===== src/rtl/array_feeder.sv =====
// array_feeder: loads ROWS weight words into a systolic array, then streams data vectors skewed one cycle per row.
// Optional macro ARRAY_FEEDER_STATS_EN adds a 16-bit saturating accepted-vector counter on vec_count.
module array_feeder #(
  parameter int ROWS = 4,
  parameter int DW   = 8
) (
  input  logic               clk,
  input  logic               rst_n,
  input  logic               start,
  input  logic               w_valid,
  output logic               w_ready,
  input  logic [DW*ROWS-1:0] w_data,
  input  logic               in_valid,
  output logic               in_ready,
  input  logic [DW*ROWS-1:0] in_data,
  input  logic               in_last,
  output logic [DW*ROWS-1:0] win_o,
  output logic               wwrite_o,
  output logic [DW*ROWS-1:0] datain_o,
  output logic [ROWS-1:0]    active_o,
  output logic               busy,
`ifdef ARRAY_FEEDER_STATS_EN
  output logic [15:0]        vec_count,
`endif
  output logic               done
);

  localparam int CW = $clog2(ROWS);
  localparam logic [CW-1:0] LAST    = CW'(ROWS - 1);
  localparam logic [CW-1:0] PRELAST = CW'(ROWS - 2);

  typedef enum logic [1:0] {IDLE, WLOAD, STREAM, DRAIN} state_t;

  state_t            state_q;
  logic [CW-1:0]     cnt_q;
  logic              w_ready_q;
  logic              in_ready_q;
  logic              busy_q;
  logic              done_q;
  logic              wwrite_q;
  logic [DW*ROWS-1:0] win_q;

  logic w_fire;
  logic in_fire;

  assign w_fire  = w_valid && w_ready_q;
  assign in_fire = in_valid && in_ready_q;

  // Handshake and status outputs are registered alongside the state, so they change only with it.
  always_ff @(posedge clk or negedge rst_n) begin
    if (!rst_n) begin
      state_q    <= IDLE;
      cnt_q      <= '0;
      w_ready_q  <= 1'b0;
      in_ready_q <= 1'b0;
      busy_q     <= 1'b0;
      done_q     <= 1'b0;
    end else begin
      case (state_q)
        IDLE: begin
          if (start) begin
            state_q   <= WLOAD;
            cnt_q     <= '0;
            w_ready_q <= 1'b1;
            busy_q    <= 1'b1;
          end
        end
        WLOAD: begin
          if (w_fire) begin
            if (cnt_q == LAST) begin
              state_q    <= STREAM;
              cnt_q      <= '0;
              w_ready_q  <= 1'b0;
              in_ready_q <= 1'b1;
            end else begin
              cnt_q <= cnt_q + 1'b1;
            end
          end
        end
        STREAM: begin
          if (in_fire && in_last) begin
            state_q    <= DRAIN;
            cnt_q      <= '0;
            in_ready_q <= 1'b0;
          end
        end
        DRAIN: begin
          if (cnt_q == LAST) begin
            state_q <= IDLE;
            cnt_q   <= '0;
            busy_q  <= 1'b0;
            done_q  <= 1'b0;
          end else begin
            cnt_q  <= cnt_q + 1'b1;
            done_q <= (cnt_q == PRELAST);
          end
        end
        default: begin
          state_q    <= IDLE;
          cnt_q      <= '0;
          w_ready_q  <= 1'b0;
          in_ready_q <= 1'b0;
          busy_q     <= 1'b0;
          done_q     <= 1'b0;
        end
      endcase
    end
  end

  always_ff @(posedge clk or negedge rst_n) begin
    if (!rst_n) begin
      wwrite_q <= 1'b0;
      win_q    <= '0;
    end else begin
      wwrite_q <= w_fire;
      if (w_fire) begin
        win_q <= w_data;
      end
    end
  end

  // Lane r is delayed through r+1 stages; a non-transfer cycle enters as a zero bubble.
  for (genvar r = 0; r < ROWS; r++) begin : g_lane
    logic [r:0][DW-1:0] sh_q;
    logic [r:0]         v_q;

    always_ff @(posedge clk or negedge rst_n) begin
      if (!rst_n) begin
        sh_q <= '0;
        v_q  <= '0;
      end else begin
        sh_q[0] <= in_fire ? in_data[r*DW +: DW] : '0;
        v_q[0]  <= in_fire;
        for (int s = 1; s <= r; s++) begin
          sh_q[s] <= sh_q[s-1];
          v_q[s]  <= v_q[s-1];
        end
      end
    end

    assign datain_o[r*DW +: DW] = sh_q[r];
    assign active_o[r]          = v_q[r];
  end

`ifdef ARRAY_FEEDER_STATS_EN
  logic [15:0] vcnt_q;

  always_ff @(posedge clk or negedge rst_n) begin
    if (!rst_n) begin
      vcnt_q <= '0;
    end else if (state_q == IDLE && start) begin
      vcnt_q <= '0;
    end else if (in_fire && vcnt_q != 16'hFFFF) begin
      vcnt_q <= vcnt_q + 16'd1;
    end
  end

  assign vec_count = vcnt_q;
`endif

  assign w_ready  = w_ready_q;
  assign in_ready = in_ready_q;
  assign busy     = busy_q;
  assign done     = done_q;
  assign win_o    = win_q;
  assign wwrite_o = wwrite_q;

endmodule


===== config.mk =====
export PLATFORM = ihp-sg13g2
export DESIGN_NAME = array_feeder
export DESIGN_NICKNAME = d
export VERILOG_FILES = /design/src/rtl/array_feeder.sv
export SDC_FILE = /design/constraint.sdc
export NUM_CORES = 1
export LEC_CHECK = 0
export BUFFER_PORTS_ARGS = -buffer_cell sg13g2_buf_4
export CAP_MARGIN = 0
export CORE_ASPECT_RATIO = 2
export CORE_MARGIN = 24
export CORE_UTILIZATION = 45
export CTS_CLUSTER_DIAMETER = 120
export CTS_CLUSTER_SIZE = 6
export DETAILED_ROUTE_END_ITERATION = 10
export PLACE_DENSITY = 0.8
export SYNTH_ARGS = -nofsm -noshare
export SYNTH_HDL_FRONTEND = slang
export SYNTH_SLANG_ARGS = --single-unit

===== constraint.sdc =====
create_clock -name clk -period 0.8 [get_ports clk]
set_clock_uncertainty 0.1 [all_clocks]
set_input_delay 0.12 -clock clk [delete_from_list [all_inputs] [get_ports clk]]
set_output_delay 0.12 -clock clk [all_outputs]
set_load 0.05 [all_outputs]

# [Word level (Yosys, flattened, before mapping)]
# Index checks and enable logic that the tools add are counted.
[totals] reg_bits=131 in_bits=70 out_inout_bits=73 wordCells=70
[classes] n_addsub=1 eq_ne=10 n_mux=25 n_reduce_logical=12
[ops] cell="8-bit 2-to-1 mux" n=4
[ops] cell="2-bit 2-to-1 mux" n=9
[ops] cell="2-bit case mux with 4 select lines" n=2
[ops] cell="2-bit != test (second input constant)" n=5
[ops] cell="2-bit == test (second input constant)" n=4
[ops] cell="4-bit AND reduction" n=2
[ops] cell="1-bit 2-to-1 mux" n=7
[ops] cell="1-bit case mux with 2 select lines" n=3
[ops] cell="3-bit AND reduction" n=2
[ops] cell="2-bit nonzero test" n=3
[ops] cell="5-bit AND reduction" n=1
[ops] cell="1-bit logical AND" n=3
[ops] cell="2-bit by 1-bit adder with 2-bit output (second input constant)" n=1
[ops] cell="2-bit by 1-bit == test with 1-bit output (second input constant)" n=1
[ops] cell="2-bit logical NOT" n=1

# [Logic depth before layout (Yosys ltp)]
[depth] depth_word=4 ltp_mapped=4 ltp_nobuf=3

# [Worst setup path after synthesis]
# Ideal clock, no wire load.
[synth_timing] kind="register to register" from="register w_ready_q (netlist: w_ready)" to="register win_q[10] (netlist: win_o[10])" setup_time_ps=121 t_arrival_ps=818 required_ps=579 setup_slack_ps=-238 path_stages_with_launch=4 path_buffers=1 synth_period_minus_slack_ps=1038 path_cell_list="dfrbpq_1 nand2_2 buf_8 mux2_1"
[synth_between] elab_chain_len=1
[synth_rtl] element="start, declared" line_no="36" rtl="logic w_ready_q;"
[synth_rtl] element="start signal, assigned" line_no="54" rtl="w_ready_q <= 1'b0;"
[synth_rtl] element="start signal, assigned" line_no="64" rtl="w_ready_q <= 1'b1;"
[synth_rtl] element="start signal, assigned" line_no="73" rtl="w_ready_q <= 1'b0;"
[synth_rtl] element="1-bit logical AND" line_no="46" rtl="assign w_fire = w_valid && w_ready_q;"
[synth_rtl] element="end signal, assigned" line_no="117" rtl="win_q <= w_data;"
[synth_rtl] element="end, declared" line_no="41" rtl="logic [DW*ROWS-1:0] win_q;"
# No other way between the ends.
# A chain may end at the register's enable or synchronous reset.

# [Final worst setup path]
[layout_timing] from="register w_ready_q (netlist: w_ready)" to="register cnt_q[0]"
[layout_between] elab_chain_len=3
[layout_rtl] element="1-bit logical AND" line_no="46"
[layout_rtl] element="2-bit != test (no line)"
[layout_rtl] element="3-bit AND reduction (no line)"
[layout_rtl] element="end signal, assigned" line_no="76" rtl="cnt_q <= cnt_q + 1'b1;"
[layout_rtl] element="end signal, assigned" line_no="94" rtl="cnt_q <= cnt_q + 1'b1;"
[layout_rtl] element="end, declared" line_no="35" rtl="logic [CW-1:0] cnt_q;"
# No other way between the ends.

==> flow_metrics.env <==
export IMPL_cp_start_kind="register"
export IMPL_grt_pass1_vias=3615
export IMPL_grt_pass1_wl_um=33900
export IMPL_status="complete, but fails checks"
export IMPL_dominantRegCellSynth="dfrbpq_1"
export IMPL_grt_max_degree=17
export IMPL_drive_gt1_share_pct=52.9
export IMPL_synth_comb_area_leader="multiplexers"
export IMPL_fillers=395
export IMPL_floorplan_die_area_um2=32700
export IMPL_critPathKind="reg2reg"
export IMPL_finalNetCount=663
export IMPL_yosysWarnings=1
export IMPL_initial_core_util_pct=46.0
export IMPL_coreArea_um2=16700
export IMPL_vias_per_cell=6.13
export IMPL_root_buffer="buf_8"
export IMPL_maxCapViolCount=0
export IMPL_drc=0
export IMPL_finalSetupViolations=183
export IMPL_hpwl_um=11900
export IMPL_cp_arrival_ns=1.20
export IMPL_failed_checks="max-fanout violations, negative setup slack"
export IMPL_ioPinCount=143
export IMPL_endpoint_kind="register"
export IMPL_cts_made_buffers=49
export IMPL_routed_wirelength_um=26800
export IMPL_synthMuxAreaShare_pct=8.10
export IMPL_rsz0062_at_grt="true"
export IMPL_final_cell_mix="buf_8 (125), buf_4 (72), dfrbpq_2 (70), dlygate4sd3_1 (69), buf_1 (64)"
export IMPL_vias=3651
export IMPL_wl_per_cell_um=45.0
export IMPL_tns_ns=-16.63
export IMPL_synth_area_per_cell_um2=29.4
export IMPL_taps=0
export IMPL_hp_class="in2async"
export IMPL_overflow=0
export IMPL_ys_ff_latch=125
export IMPL_max_freq_ghz=0.940
export IMPL_rows=48
export IMPL_hold_viol=0
export IMPL_synth_simple_area_share_pct=7.01
export IMPL_seqCellArea_um2=6250
export IMPL_setup_slack_ns=-0.264
export IMPL_port_buffer_count=142
export IMPL_synth_compound_area_share_pct=0.921
export IMPL_htree_num_levels=5
export IMPL_diodes=0
export IMPL_cts_tree="built"
export IMPL_syn_nets=331
export IMPL_max_slew_margin_rel_pct=88.3
export IMPL_drt_iter0_drc=321
export IMPL_synth_seq_area_share_pct=79.7
export IMPL_areaGrowthSynthToFinish_pct=85.1
export IMPL_final_common_cell="buf_8"
export IMPL_cellPowerDensity_nw_per_um2=1860
export IMPL_clock_path_buffers=3
export IMPL_drtAntennaViolNets=0
export IMPL_slew_violations=0
export IMPL_antenna_found_initial=0
export IMPL_synthCells=261
export IMPL_path_max_fanout=4
export IMPL_die_x_um=140
export IMPL_vdd_drop_max_uv=27700
export IMPL_synth_cell_types=23
export IMPL_grt_usage_pct=10.1
export IMPL_finalCriticalPeriod_ns=1.06
export IMPL_drv_fanout=1
export IMPL_die_height_um=233
export IMPL_cts_sinks=125
export IMPL_worst_ep_required_time_ns=0.94
export IMPL_fin_crit_sh_pct=133
export IMPL_path_clk_slew_ns=0.03
export IMPL_dr_pass1_iters=4
export IMPL_yosys_area_share_xor_xnor_pct=0
export IMPL_tightest_slew_ns=0.295
export IMPL_holdWs_ns=0.0505
export IMPL_utilization_pct=85.1
export IMPL_multi_input_area_um2=1280
export IMPL_p_leak_nw=378
export IMPL_clkLatencyLatePin_ns=0.36
export IMPL_gp_congestion=0.565
export IMPL_netlist_area_um2=7680
[worst paths after layout]
path / start / to / slack [ns] / depth (start not counted)
max: w_ready / cnt_q[0] / -0.26 / 4
min: rst_n / win_o[5] / 0.05 / 3
max reg2reg: w_ready / cnt_q[0] / -0.26 / 4
min reg2reg: g_lane[3].sh_q[10] / g_lane[3].sh_q[18] / 0.09 / 0
max in group asynchronous: rst_n / g_lane[2].sh_q[0] / -0.07 / 4
min in group clk: w_valid / state_q[1] / 0.05 / 5
[power by group]
part	switching (mW)	internal (mW)
sequential	0.718	10.2
clock	2.75	5.96
combinational	3.29	3.61
total	6.76	19.7
[per-stage QoR]
step                      cells  area, um2  setup WS [ns]  power (mW)
final                       596      14200         -0.264        26.5
after global routing        596      14200         -0.309        27.2
after CTS                   576      14000         -0.154        25.2
after detailed placement    418      10100         -0.149        15.0
after global placement      417      10100        -0.0681        14.8
after floorplan             261       7790         -0.118        13.0
[routing by layer]
layer / up-vias / part of all wire, % / track usage [%] / wire (um)
Metal4: 5 / 7.5 / 0.224 / 2010
Metal1: 1612 / - / - / -
Metal3: 182 / 35 / 11.6 / 9280
Metal2: 1852 / 58 / 30.9 / 15500
Metal5: - / 0.16 / 0 / 42
[critical path, cell delays in order, from the launching register on]
cell,delay [ns]
dfrbpq_2,0.21
buf_8,0.09
a21oi_2,0.15
mux2_1,0.25
a21o_1,0.14
[layout make-up]
class | count | area share (%)
Sequential cell | 125 | 43.9
Inverter | 3 | 0.115
Timing Repair Buffer | 314 | 36.2
Clock buffer | 51 | 10.7
Multi-Input combinational cell | 100 | 8.99
Clock inverter | 3 | 0.115
[logic make-up after synthesis]
logic type	Yosys count
compound gates	7
buf+inv	36
flops	125
mux	34
simple gates	59
[state kept, by name, summed over array words and instances (netlist names)]
signal,count
g_lane.sh_q,56
win_o,32
datain_o,24
g_lane.v_q,4
cnt_q,2
state_q,2
busy,1
done,1
in_ready,1
w_ready,1
wwrite_o,1
[synth_stat cells (3+ instances only)]
library cell | count | share of area [%]
buf_8 | 4 | 1.2
mux2_1 | 31 | 7.3
dfrbpq_1 | 125 | 80
o21ai_1 | 3 | 0.35
nand2_1 | 5 | 0.47
and2_1 | 35 | 4.1
mux2_2 | 3 | 0.78
buf_2 | 4 | 0.47
nor2_1 | 5 | 0.47
inv_1 | 3 | 0.21
nor3_1 | 3 | 0.35
buf_1 | 25 | 2.4
[timing repair]
item	CTS	global route
pin swaps	9	4
gates cloned	0	0
hold endpoints to repair	76	5
endpoints found under the setup margin	119	176
resized for setup	150	28
setup buffers	35	22
hold buffers	69	1
(Power assumes the default switching activity.)
